`config.mk`:
```
export PLATFORM = asap7
export DESIGN_NAME = mc_controller
export DESIGN_NICKNAME = d
export VERILOG_FILES = /design/src/rtl/mc_ctrl_pkg.sv /design/src/rtl/mc_controller_alu_decoder.sv /design/src/rtl/mc_controller.sv
export SDC_FILE = /design/constraint.sdc
export NUM_CORES = 1
export LEC_CHECK = 0
export BUFFER_PORTS_ARGS = -buffer_cell BUFx2_ASAP7_75t_R
export CAP_MARGIN = 15
export CORE_MARGIN = 0.75
export CORE_UTILIZATION = 40
export CORNER = BC
export CTS_CLUSTER_DIAMETER = 50
export DETAILED_ROUTE_END_ITERATION = 6
export PLACE_DENSITY = 0.76
export SYNTH_ARGS = -nofsm -noshare
export SYNTH_HDL_FRONTEND = slang
export SYNTH_SLANG_ARGS = --single-unit
```
`constraint.sdc`:
```
# times in ps, capacitances in fF
create_clock -name clk -period 150 [get_ports clk]
set_clock_uncertainty 10 [all_clocks]
set_input_delay 22.5 -clock clk [delete_from_list [all_inputs] [get_ports clk]]
set_output_delay 22.5 -clock clk [all_outputs]
set_load 1 [all_outputs]
```
`src/rtl/mc_ctrl_pkg.sv`:
```
// Shared encodings for the RV32I multicycle control unit: FSM state codes,
// ALU operation classes, opcodes and datapath mux select values.
// Optional trap support is enabled by defining RISCV_MC_TRAP_EN.
package mc_ctrl_pkg;

    // Main FSM states. HALT is reachable only when trapping is enabled.
    typedef enum logic [3:0] {
        S_FETCH    = 4'd0,
        S_DECODE   = 4'd1,
        S_MEMADR   = 4'd2,
        S_MEMREAD  = 4'd3,
        S_MEMWRITE = 4'd4,
        S_MEMWB    = 4'd5,
        S_EXECUTER = 4'd6,
        S_EXECUTEI = 4'd7,
        S_JAL      = 4'd8,
        S_ALUWB    = 4'd9,
        S_BEQ      = 4'd10,
        S_HALT     = 4'd11
    } mc_state_t;

    // Operation class the FSM requests from the ALU decoder.
    typedef enum logic [1:0] {
        ALUOP_ADD   = 2'b00,
        ALUOP_SUB   = 2'b01,
        ALUOP_FUNCT = 2'b10
    } alu_op_t;

    // Opcodes handled by this core.
    localparam logic [6:0] OP_LOAD   = 7'b0000011;
    localparam logic [6:0] OP_STORE  = 7'b0100011;
    localparam logic [6:0] OP_RTYPE  = 7'b0110011;
    localparam logic [6:0] OP_ITYPE  = 7'b0010011;
    localparam logic [6:0] OP_JAL    = 7'b1101111;
    localparam logic [6:0] OP_BRANCH = 7'b1100011;

    // Result mux.
    localparam logic [1:0] RES_ALUOUT    = 2'b00;
    localparam logic [1:0] RES_DATA      = 2'b01;
    localparam logic [1:0] RES_ALURESULT = 2'b10;

    // ALU A mux.
    localparam logic [1:0] SRCA_PC    = 2'b00;
    localparam logic [1:0] SRCA_OLDPC = 2'b01;
    localparam logic [1:0] SRCA_REG   = 2'b10;

    // ALU B mux.
    localparam logic [1:0] SRCB_WDATA = 2'b00;
    localparam logic [1:0] SRCB_IMM   = 2'b01;
    localparam logic [1:0] SRCB_FOUR  = 2'b10;

    // Immediate formats.
    localparam logic [1:0] IMM_I = 2'b00;
    localparam logic [1:0] IMM_S = 2'b01;
    localparam logic [1:0] IMM_B = 2'b10;
    localparam logic [1:0] IMM_J = 2'b11;

    // ALU control codes.
    localparam logic [2:0] ALU_ADD = 3'b000;
    localparam logic [2:0] ALU_SUB = 3'b001;
    localparam logic [2:0] ALU_AND = 3'b010;
    localparam logic [2:0] ALU_OR  = 3'b011;
    localparam logic [2:0] ALU_SLT = 3'b101;

    // Immediate format depends only on the opcode, never on FSM state.
    function automatic logic [1:0] imm_src_of(input logic [6:0] op);
        logic [1:0] sel;
        case (op)
            OP_STORE:  sel = IMM_S;
            OP_BRANCH: sel = IMM_B;
            OP_JAL:    sel = IMM_J;
            default:   sel = IMM_I;
        endcase
        return sel;
    endfunction

endpackage

```
`src/rtl/mc_controller_alu_decoder.sv`:
```
// Combinational ALU decoder: maps the FSM's operation class plus the
// instruction's funct fields onto the ALU control code.
import mc_ctrl_pkg::*;

module alu_decoder (
    input  alu_op_t    alu_op_i,
    input  logic [2:0] funct3_i,
    input  logic       funct7b5_i,
    input  logic       op5_i,
    output logic [2:0] alu_control_o
);

    // Only register-register forms with funct7[5] set subtract; addi never does.
    always_comb begin
        alu_control_o = ALU_ADD;
        case (alu_op_i)
            ALUOP_ADD: alu_control_o = ALU_ADD;
            ALUOP_SUB: alu_control_o = ALU_SUB;
            ALUOP_FUNCT: begin
                case (funct3_i)
                    3'b000:  alu_control_o = (funct7b5_i & op5_i) ? ALU_SUB : ALU_ADD;
                    3'b010:  alu_control_o = ALU_SLT;
                    3'b110:  alu_control_o = ALU_OR;
                    3'b111:  alu_control_o = ALU_AND;
                    default: alu_control_o = ALU_ADD;
                endcase
            end
            default: alu_control_o = ALU_ADD;
        endcase
    end

endmodule

```
`src/rtl/mc_controller.sv`:
```
// Multicycle control unit for the RV32I core. A Moore FSM sequences the
// shared memory/ALU datapath; outputs are purely combinational from the
// current state and the instruction register fields.
// Handshake: none; the datapath follows the controller every cycle, and a
// register whose enable is high captures on the edge that ends the state.
// Build option: define RISCV_MC_TRAP_EN to halt on illegal opcodes.
import mc_ctrl_pkg::*;

module mc_controller (
    input  logic       clk,
    input  logic       rst,
    input  logic [6:0] op,
    input  logic [2:0] funct3,
    input  logic       funct7b5,
    input  logic       zero,
    output logic       pcWrite,
    output logic       adrSrc,
    output logic       memWrite,
    output logic       irWrite,
    output logic       regWrite,
    output logic [1:0] resultSrc,
    output logic [1:0] aluSrcA,
    output logic [1:0] aluSrcB,
    output logic [1:0] immSrc,
    output logic [2:0] aluControl,
    output logic       halted,
    output logic [3:0] dbg_state
);

    localparam logic [3:0] ST_FETCH    = S_FETCH;
    localparam logic [3:0] ST_DECODE   = S_DECODE;
    localparam logic [3:0] ST_MEMADR   = S_MEMADR;
    localparam logic [3:0] ST_MEMREAD  = S_MEMREAD;
    localparam logic [3:0] ST_MEMWRITE = S_MEMWRITE;
    localparam logic [3:0] ST_MEMWB    = S_MEMWB;
    localparam logic [3:0] ST_EXECUTER = S_EXECUTER;
    localparam logic [3:0] ST_EXECUTEI = S_EXECUTEI;
    localparam logic [3:0] ST_JAL      = S_JAL;
    localparam logic [3:0] ST_ALUWB    = S_ALUWB;
    localparam logic [3:0] ST_BEQ      = S_BEQ;
`ifdef RISCV_MC_TRAP_EN
    localparam logic [3:0] ST_HALT     = S_HALT;
`endif

    logic [3:0] state_q;
    logic [3:0] state_d;

    // Raw per-state controls before reset gating.
    logic       pc_update;
    logic       branch;
    logic       mem_write_raw;
    logic       ir_write_raw;
    logic       reg_write_raw;
    logic       halt_raw;
    alu_op_t    alu_op;

    // State register; reset lands in FETCH so the first fetch follows release.
    always_ff @(posedge clk) begin
        if (rst) begin
            state_q <= ST_FETCH;
        end else begin
            state_q <= state_d;
        end
    end

    // Next-state logic: opcode dispatch in DECODE, op[5] splits load/store.
    always_comb begin
        state_d = state_q;
        case (state_q)
            ST_FETCH: state_d = ST_DECODE;
            ST_DECODE: begin
                case (op)
                    OP_LOAD, OP_STORE: state_d = ST_MEMADR;
                    OP_RTYPE:          state_d = ST_EXECUTER;
                    OP_ITYPE:          state_d = ST_EXECUTEI;
                    OP_JAL:            state_d = ST_JAL;
                    OP_BRANCH:         state_d = ST_BEQ;
`ifdef RISCV_MC_TRAP_EN
                    default:           state_d = ST_HALT;
`else
                    // Illegal opcode retires as a two-cycle no-op.
                    default:           state_d = ST_FETCH;
`endif
                endcase
            end
            ST_MEMADR:   state_d = op[5] ? ST_MEMWRITE : ST_MEMREAD;
            ST_MEMREAD:  state_d = ST_MEMWB;
            ST_EXECUTER: state_d = ST_ALUWB;
            ST_EXECUTEI: state_d = ST_ALUWB;
            ST_JAL:      state_d = ST_ALUWB;
            ST_MEMWB:    state_d = ST_FETCH;
            ST_MEMWRITE: state_d = ST_FETCH;
            ST_ALUWB:    state_d = ST_FETCH;
            ST_BEQ:      state_d = ST_FETCH;
`ifdef RISCV_MC_TRAP_EN
            // Sticky until reset.
            ST_HALT:     state_d = ST_HALT;
`endif
            default:     state_d = ST_FETCH;
        endcase
    end

    // Moore output decode; unlisted selects stay at 00.
    always_comb begin
        pc_update     = 1'b0;
        branch        = 1'b0;
        adrSrc        = 1'b0;
        mem_write_raw = 1'b0;
        ir_write_raw  = 1'b0;
        reg_write_raw = 1'b0;
        halt_raw      = 1'b0;
        resultSrc     = RES_ALUOUT;
        aluSrcA       = SRCA_PC;
        aluSrcB       = SRCB_WDATA;
        alu_op        = ALUOP_ADD;
        case (state_q)
            ST_FETCH: begin
                ir_write_raw = 1'b1;
                aluSrcA      = SRCA_PC;
                aluSrcB      = SRCB_FOUR;
                resultSrc    = RES_ALURESULT;
                pc_update    = 1'b1;
            end
            ST_DECODE: begin
                // Branch/jump target is computed here and parked in ALUOut.
                aluSrcA = SRCA_OLDPC;
                aluSrcB = SRCB_IMM;
            end
            ST_MEMADR: begin
                aluSrcA = SRCA_REG;
                aluSrcB = SRCB_IMM;
            end
            ST_MEMREAD: begin
                adrSrc    = 1'b1;
                resultSrc = RES_ALUOUT;
            end
            ST_MEMWRITE: begin
                adrSrc        = 1'b1;
                resultSrc     = RES_ALUOUT;
                mem_write_raw = 1'b1;
            end
            ST_MEMWB: begin
                resultSrc     = RES_DATA;
                reg_write_raw = 1'b1;
            end
            ST_EXECUTER: begin
                aluSrcA = SRCA_REG;
                aluSrcB = SRCB_WDATA;
                alu_op  = ALUOP_FUNCT;
            end
            ST_EXECUTEI: begin
                aluSrcA = SRCA_REG;
                aluSrcB = SRCB_IMM;
                alu_op  = ALUOP_FUNCT;
            end
            ST_JAL: begin
                // Link value oldPC+4 is computed while PC takes the target.
                aluSrcA   = SRCA_OLDPC;
                aluSrcB   = SRCB_FOUR;
                resultSrc = RES_ALUOUT;
                pc_update = 1'b1;
            end
            ST_ALUWB: begin
                resultSrc     = RES_ALUOUT;
                reg_write_raw = 1'b1;
            end
            ST_BEQ: begin
                aluSrcA   = SRCA_REG;
                aluSrcB   = SRCB_WDATA;
                alu_op    = ALUOP_SUB;
                resultSrc = RES_ALUOUT;
                branch    = 1'b1;
            end
`ifdef RISCV_MC_TRAP_EN
            ST_HALT: begin
                halt_raw = 1'b1;
            end
`endif
            default: begin
                pc_update = 1'b0;
            end
        endcase
    end

    alu_decoder u_alu_decoder (
        .alu_op_i      (alu_op),
        .funct3_i      (funct3),
        .funct7b5_i    (funct7b5),
        .op5_i         (op[5]),
        .alu_control_o (aluControl)
    );

    // Write enables and the trap flag are suppressed for the whole reset cycle.
    assign pcWrite   = ~rst & (pc_update | (branch & zero));
    assign memWrite  = ~rst & mem_write_raw;
    assign irWrite   = ~rst & ir_write_raw;
    assign regWrite  = ~rst & reg_write_raw;
`ifdef RISCV_MC_TRAP_EN
    assign halted    = ~rst & halt_raw;
`else
    assign halted    = 1'b0 & halt_raw;
`endif
    assign immSrc    = imm_src_of(op);
    assign dbg_state = state_q;

endmodule

```
==> run summary, run 1 <==
Synth top area share - 0.150
Post-DP Area - 11.8 µm²
Worst Slack Setup Final - -35.1 ps
Largest register FFs - 4
htree depth - 1
Slowest-stage cell, CP - DFFHQNx2
Area Growth Syn to Fin - 71.0%
vias in the first global route - 848
crit-path max cell delay - 52 ps
Synth area leaders - DFFHQNx1, AND3x1, AO21x1, AND2x2, AND4x1
fin area - 13.3 µm²
Most Used Layer, Global Route - M3
PortBufs - 33
M2 Use GR - 0.133
fillcell total - 119
Mapped Cells - 73
sequential area share after synthesis - 0.150
internal power - 0.000104 W
FMAX - 5400 MHz
Buffers & Inverters on Critical Path - 2
Clock Power Share - 0.288
power per cell area - 11300 nW/µm²
Die W - 5.90 µm
VDD IR max - 3510 µV
DR WL/cell - 1.31 µm
Initial DRC Count - 33
top-count cell post-synth - AND3x1
Syn. warnings - 1
worst hold start - op[4]
post-synthesis register bit count - 4
Comb pwr share - 0.428
CTS Sinks - 4
M4 track demand over resource - 0.0370
syn_nets - 87
largest net degree at the start of global routing - 11
clock tree buffer depth - 2
fin nets - 136
Reg2Reg Setup Slack - -9 ps
switching part of the total - 0.303
fraction of layout cells with a size suffix above 1 - 0.667
Slew Viols, Final - 0
Period Utilization, post-route - 1.23
Clock transition at path regs - 8 ps
R2R Path Start - dbg_state[1]
FFs w/ async S/R, synth - 0
Worst Max-Slew Pin Slew - 31.4 ps
Post-Syn Area - 7.76 µm²
CTS Buf Count - 3
Hold WC Path Type - in2reg
CTS tree - built
Crit path max-delay family - flip-flops
Post-Syn Area per Cell - 0.106 µm²
row cnt - 16
die area - 34.8 µm²
DR pass1 iterations - 2
drc violations - 0
post-layout util - 0.702
worst skew pair latency - 26 ps
crit path kind - reg2out
pre-CTS setup slack - -9.57 ps
crit-path cells - INVx3 -> AND3x1 -> AO21x1 -> AND2x2 -> BUFx3
setup violators final - 19
cells on worst reg2reg path - 6
Die Span Y - 5.90 µm
crit path DAT - 153 ps
post-synth cell types - 25
grt ovf - 0
critical path startpoint category - flop
run status - finished, violations left
Leakage - 10.4 nW
ys flop type - DFFHQNx1
Min Clock Period, post-route - 185 ps
Worst Setup End Kind - output pin
failing checks - setup timing
Starting Density - 0.411
CP max FO - 6
GP Congestion - 0.551
Sw Pwr - 0.0000454 W
Post-synth top cells - AND3x1, AO21x1, AND2x2, INVx1
Max Cap Viol - 0
GR Util M3 - 0.155
Vias/cell - 5.51
DRT antenna net count - 0
Data required, critical path - 118 ps
max_slew headroom - 0.902
leading area contributor after synthesis - DFFHQNx1
Final Hold Fails - 0
n_diodes - 0
Hold EP - dbg_state[2]
Reg-to-Reg End - dbg_state[2]
WHS Path Cells - 3
Hold Buf Count CTS - 0
multi-input logic area - 5.63 µm²
CTS root buf - BUFx2
global-route wire length before repair - 332 µm
Design Power - 0.000149 W
unrepaired setup endpoints after global routing - true
Total Routing Usage GR - 0.0735
Reg power frac - 0.284
Core Box Area - 18.9 µm²
IO Count - 35
detailed placement HPWL - 155 µm
routed wire length - 199 µm
via count - 837
Sequential cell area - 1.18 µm²
## power by group through the flow
stage	Clock, W	Combinational (W)	Sequential [W]
CTS	0.0000431	0.0000633	0.0000425
global placement	0	0.0000581	0.0000432
floorplan	0	0.0000359	0.0000431
global route	0.0000464	0.0000671	0.0000424
detailed placement	0	0.0000586	0.0000432
finish	0.0000430	0.0000640	0.0000425
## metal layers
layer  wire, µm  share of wire  vias to the layer above
M4           23           0.12                       10
M3           99           0.50                       56
M7            0              0                        -
M2           69           0.35                      422
M1            -              -                      349
M5            6          0.030                        0
M6            0              0                        0
## through the flow
stage | instances | setup TNS, ps | hold slack, ps
floorplan | 73 | 0 | 27.2
global placement | 143 | -36.1 | 41.8
detailed placement | 143 | -50.9 | 42.2
CTS | 150 | -389 | 15.5
global route | 152 | -472 | 14.4
finish | 152 | -385 | 15.1
## cell type report
type | instances | share of cell area
sequential | 4 | 0.0890
timing repair buffer | 50 | 0.344
inverter | 11 | 0.0527
tie | 1 | 0.00330
tap | 32 | 0.0703
clock buffer | 3 | 0.0165
multi-input combinational | 51 | 0.424
## tightest hold or removal path, stage by stage
cell	delay [ps]
BUFx2	12
AND3x1	11
OA21x2	15
## what timing repair did
action | 4_1_cts | 5_1_grt
gates resized for setup | 16 | 9
pin swaps | 4 | 4
cloned | 0 | 0
endpoints found under the setup margin | 20 | 21
setup buffers | 4 | 4
## worst max path at each step
stage                 startpoint             to  cells past startpoint
floorplan           dbg_state[0]   dbg_state[0]                      5
global placement    dbg_state[1]  aluControl[2]                      4
detailed placement  dbg_state[1]  aluControl[2]                      4
CTS                 dbg_state[1]     aluSrcB[0]                      5
global route        dbg_state[1]     aluSrcB[0]                      5
finish              dbg_state[1]     aluSrcB[0]                      5
## logic make-up (layout without fill, tap and decap cells)
kind of cell | Yosys count | count (layout) | share of synthesized area
AND/OR/NAND/NOR | 31 | 31 | 0.398
AO/OA/AOI/OAI | 17 | 17 | 0.218
buffers and inverters | 17 | 64 | 0.164
flip-flops | 4 | 4 | 0.150
XOR/XNOR | 3 | 3 | 0.0639
other | 1 | 1 | 0.00564
## layout by cell type (no fill, tap or decap)
master	n
INVx4	2
BUFx2	26
AND3x1	12
INVx3	1
AND2x2	7
AND5x2	2
TIELOx1	1
INVx1	7
OA21x2	4
OA211x2	2
DFFHQNx1	3
AND3x4	1
AO221x1	1
AO21x1	9
NOR2x1	1
AND4x2	3
INVx8	1
DFFHQNx2	1
BUFx3	18
XNOR2x2	1
AND2x4	1
AND4x1	4
AO32x1	1
XNOR2x1	1
BUFx6f	9
XOR2x2	1
No activity file was read; power rests on OpenSTA's default activity.
==> run 2, diff against run 1 <==
--- a/constraint.sdc
+++ b/constraint.sdc
@@ -5,2 +5,2 @@
 set_output_delay 22.5 -clock clk [all_outputs]
-set_load 1 [all_outputs]
+set_load 2 [all_outputs]
==> run 2 against run 1 <==
  * Critical path type unchanged
  * First-iteration DRC count is 52% lower
  * Clock power is 2% lower
  * Worst setup slack gained 1.8 ps
  * Largest cell class unchanged
  * Design area decreased by 4.3%
  * Worst hold slack better by 0.25 ps
  * Die area unchanged
  * Non-clock buffer count fell by 4
  * Critical path depth unchanged
  * Routed wire length decreased by 5.0%
  * Maximum frequency up 0.99%
  * Combinational power is essentially flat
  * The run still ends with setup timing unresolved
  * Register-to-register slack gained 6 ps
==> run summary, run 2 (synthesis results as in run 1) <==
die area - 34.8 µm²
unrepaired setup endpoints after global routing - true
internal power - 0.000103 W
Reg power frac - 0.285
Crit path max-delay family - flip-flops
crit path kind - reg2out
routed wire length - 189 µm
Period Utilization, post-route - 1.22
Worst Slack Setup Final - -33.3 ps
detailed placement HPWL - 152 µm
Area Growth Syn to Fin - 63.7%
placed cell count - 144
VDD IR max - 3540 µV
Clock transition at path regs - 7 ps
FMAX - 5450 MHz
largest net degree at the start of global routing - 9
DRT antenna net count - 0
M2 WL - 67 µm
CTS Sinks - 4
global-route wire length before repair - 339 µm
row cnt - 16
Min Clock Period, post-route - 183 ps
DR WL/cell - 1.28 µm
failing checks - setup timing
CTS root buf - BUFx2
grt ovf - 0
Max Cap Viol - 0
Sw Pwr - 0.0000460 W
max_slew headroom - 0.894
crit-path cells - BUFx6f -> XNOR2x2 -> AO21x1 -> AND2x2 -> BUFx3
worst skew pair latency - 25 ps
CTS Buf Count - 3
Die Span Y - 5.90 µm
run status - finished, violations left
drc violations - 0
final std cells w/o fill - 148
GP Congestion - 0.548
Clock Power Share - 0.284
Vias/cell - 5.55
CP max FO - 6
Slowest-stage cell, CP - DFFHQNx1
Leakage - 9.93 nW
Starting Density - 0.411
Worst Max-Slew Pin Slew - 34.0 ps
crit-path max cell delay - 41 ps
via count - 821
DR WL M4 - 23 µm
Total Routing Usage GR - 0.0755
fillcell total - 117
clock tree buffer depth - 2
switching part of the total - 0.309
Comb pwr share - 0.431
Die W - 5.90 µm
fin nets - 132
Hold Buf Count CTS - 0
IO Count - 35
PortBufs - 33
htree depth - 1
Hold WC Path Type - in2reg
worst hold slack - 15.4 ps
Worst Setup End Kind - output pin
critical path startpoint category - flop
Data required, critical path - 118 ps
Core Box Area - 18.9 µm²
fraction of layout cells with a size suffix above 1 - 0.655
Final Hold Fails - 0
commonest non-fill, non-tap cell in the layout - BUFx2
Post-CTS Setup Inserts - 0
Initial DRC Count - 16
most frequent cells in the layout - BUFx2, BUFx3, AND3x1
Largest register FFs - 4
CTS tree - built
post-layout util - 0.672
Slew Viols, Final - 0
Buffers & Inverters on Critical Path - 2
n_diodes - 0
total length of routed M3 wires - 90 µm
vias in the first global route - 847
power per cell area - 11700 nW/µm²
setup violators final - 18
DR pass1 iterations - 2
crit path DAT - 151 ps
## run 2: changes by cell type in the layout (fill, tap and decap cells not counted)
cell	before	now
AND2x2	7	8
AND2x4	1	0
AND3x1	12	11
AND3x2	0	1
AND5x1	0	1
AND5x2	2	1
BUFx2	26	24
BUFx3	18	16
INVx2	0	1
INVx4	2	1
## run 2: final cells by class
type / count / area [µm²] / area share
sequential: 4 / 1.18 / 0.0930
tap: 32 / 0.933 / 0.0735
inverter: 11 / 0.671 / 0.0528
multi-input combinational: 51 / 5.41 / 0.426
clock buffer: 3 / 0.219 / 0.0172
tie: 1 / 0.0437 / 0.00344
timing repair buffer: 46 / 4.24 / 0.334
## run 2: timing repair
| item | in CTS | in global routing |
|---|---|---|
| gates cloned | 1 | 0 |
| gates resized for setup | 18 | 6 |
| setup endpoints to repair | 17 | 22 |
| pin swaps | 5 | 3 |
## run 2: power by group through the flow
| stage | Combinational, W | Sequential (W) | Clock, W |
|---|---|---|---|
| detailed placement | 0.0000603 | 0.0000432 | 0 |
| floorplan | 0.0000387 | 0.0000431 | 0 |
| CTS | 0.0000617 | 0.0000425 | 0.0000427 |
| global route | 0.0000671 | 0.0000425 | 0.0000453 |
| finish | 0.0000642 | 0.0000425 | 0.0000422 |
| global placement | 0.0000600 | 0.0000432 | 0 |
## run 2: metal layers
layer,track usage,part of all wire
M5,0.0359,0.042
M7,0,0
M2,0.139,0.35
M6,0,0
M4,0.0370,0.12
M3,0.157,0.48
## run 2: through the flow
| step | total power [W] | TNS [ps] | instance area (µm²) | setup WS (ps) |
|---|---|---|---|---|
| final | 0.000149 | -384 | 12.7 | -33.3 |
| after global routing | 0.000155 | -466 | 12.7 | -37.6 |
| after CTS | 0.000147 | -374 | 12.5 | -32.6 |
| after detailed placement | 0.000104 | -37.1 | 11.8 | -7.16 |
| after global placement | 0.000103 | -30.2 | 11.8 | -5.65 |
| after floorplan | 0.0000818 | -1.18 | 7.80 | -0.702 |
## run 2: worst min-delay path, delay by kind of cell
family / cells / cell delay, ps
buf+inv: 1 / 12
simple gates: 1 / 11
compound gates: 1 / 16
## run 2: final timing paths
check | from | endpoint | slack (ps) | depth (start not counted)
worst min-delay path | op[4] | dbg_state[2] | 15 | 3
worst min register to register | dbg_state[1] | dbg_state[0] | 74 | 4
worst max register to register | dbg_state[2] | dbg_state[0] | -3 | 4
worst max-delay path | dbg_state[2] | aluSrcB[0] | -33 | 5
==> run 3, diff against run 2 <==
- REMOVE_ABC_BUFFERS: default -> 1
==> run 3 against run 2 <==
  * Register-to-register slack worse by 19 ps
  * Sequential power about the same
  * The run still ends with setup timing unresolved
  * Flip-flop and latch count unchanged
  * Sequential share of layout area fell by 0.22 points
  * Global-route usage grew 0.26 points
  * Maximum frequency decreased by 0.27%
  * Clock-buffer cell count unchanged
  * Worst hold slack got worse by 0.49 ps
==> run summary, run 3 (synthesis results as in run 1) <==
DR WL M4 - 21 µm
detailed placement HPWL - 162 µm
top layer in use - M5
most frequent cells in the layout - BUFx2, BUFx3, AND3x1
Die Span Y - 5.90 µm
Reg2Reg Setup Slack - -22 ps
die area - 34.8 µm²
Worst Max-Slew Pin Slew - 37.9 ps
Worst Setup End Kind - output pin
commonest non-fill, non-tap cell in the layout - BUFx2
CTS root buf - BUFx2
Reg power frac - 0.280
Final Hold Fails - 0
Largest register FFs - 4
Comb pwr share - 0.438
vias in the first global route - 878
GP Congestion - 0.537
Post-DP Area - 11.7 µm²
n_diodes - 0
total length of routed M3 wires - 106 µm
DR WL/cell - 1.39 µm
Worst Slack Setup Final - -33.8 ps
Data required, critical path - 118 ps
pre-CTS setup slack - -9.06 ps
max_slew headroom - 0.882
Max Cap Viol - 0
FMAX - 5440 MHz
crit path kind - reg2out
drc violations - 0
failing checks - setup timing
run status - finished, violations left
Vias/cell - 5.56
final std cells w/o fill - 150
DRT antenna net count - 0
fin area - 13.2 µm²
Slowest-stage cell, CP - DFFHQNx2
crit-path max cell delay - 52 ps
Hold WC Path Type - in2reg
Sw Pwr - 0.0000481 W
worst skew pair latency - 25 ps
routed wire length - 209 µm
PortBufs - 33
clock tree buffer depth - 2
Area Growth Syn to Fin - 69.7%
DR pass1 iterations - 2
Leakage - 10.2 nW
row cnt - 16
Die W - 5.90 µm
placed cell count - 143
global-route wire length before repair - 355 µm
Clock transition at path regs - 7 ps
via count - 834
CP max FO - 6
Clock Power Share - 0.282
CTS Buf Count - 3
Initial DRC Count - 16
htree depth - 1
VDD IR max - 3580 µV
CTS Sinks - 4
critical path startpoint category - flop
Min Clock Period, post-route - 184 ps
crit path DAT - 151 ps
CTS tree - built
fin nets - 134
Crit path max-delay family - flip-flops
Total Routing Usage GR - 0.0781
Hold Buf Count CTS - 0
fraction of layout cells with a size suffix above 1 - 0.669
setup violators final - 20
Starting Density - 0.411
Core Box Area - 18.9 µm²
IO Count - 35
M2 WL - 75 µm
Slew Viols, Final - 0
grt ovf - 0
Buffers & Inverters on Critical Path - 2
switching part of the total - 0.316
largest net degree at the start of global routing - 11
crit-path cells - INVx3 -> AND3x1 -> AO21x1 -> AND2x2 -> BUFx3
unrepaired setup endpoints after global routing - true
internal power - 0.000104 W
power per cell area - 11600 nW/µm²
Period Utilization, post-route - 1.23
## run 3: tightest hold or removal path, stage by stage
cell	delay [ps]
BUFx2	12
AND3x1	11
OA21x2	15
## run 3: power by group through the flow
stage / registers [W] / logic (W) / clock network [W]
2_1_floorplan: 0.0000460 / 0.0000315 / 0
3_3_place_gp: 0.0000433 / 0.0000615 / 0
5_1_grt: 0.0000427 / 0.0000696 / 0.0000449
6_report: 0.0000426 / 0.0000668 / 0.0000430
4_1_cts: 0.0000427 / 0.0000662 / 0.0000427
3_5_place_dp: 0.0000434 / 0.0000622 / 0
## run 3: cell type report
cell class                      instances  area [µm²]
Timing Repair Buffer                   48        4.48
Tap cell                               32       0.933
Clock buffer                            3       0.219
Tie cell                                1      0.0437
Sequential cell                         4        1.20
Fill cell                             118        5.73
Multi-Input combinational cell         51        5.63
Inverter                               11       0.671
## run 3: worst paths after layout
check	startpoint	endpoint	cells after the start
min reg2reg	dbg_state[2]	dbg_state[2]	3
max reg2reg	dbg_state[1]	dbg_state[2]	7
max	dbg_state[1]	aluSrcB[0]	5
min	op[4]	dbg_state[2]	3
## run 3: timing repair
item,CTS,global route
resized for setup,22,6
setup buffers,2,2
pin swaps,4,7
setup endpoints to repair,20,20
## run 3: layer usage
layer / up-vias / global-route usage
M1: 344 / -
M2: 433 / 0.148
M3: 45 / 0.167
M4: 12 / 0.0469
M5: 0 / 0.0179
M6: 0 / 0
M7: - / 0
## run 3: stage by stage
stage | hold slack, ps | setup TNS [ps] | total power (W) | util
6_report | 14.9 | -467 | 0.000152 | 0.697
5_1_grt | 15.7 | -546 | 0.000157 | 0.697
4_1_cts | 15.3 | -406 | 0.000152 | 0.677
3_5_place_dp | 42.2 | -72.6 | 0.000106 | 0.620
3_3_place_gp | 41.8 | -46.6 | 0.000105 | 0.620
2_1_floorplan | 27.2 | -101 | 0.0000776 | -
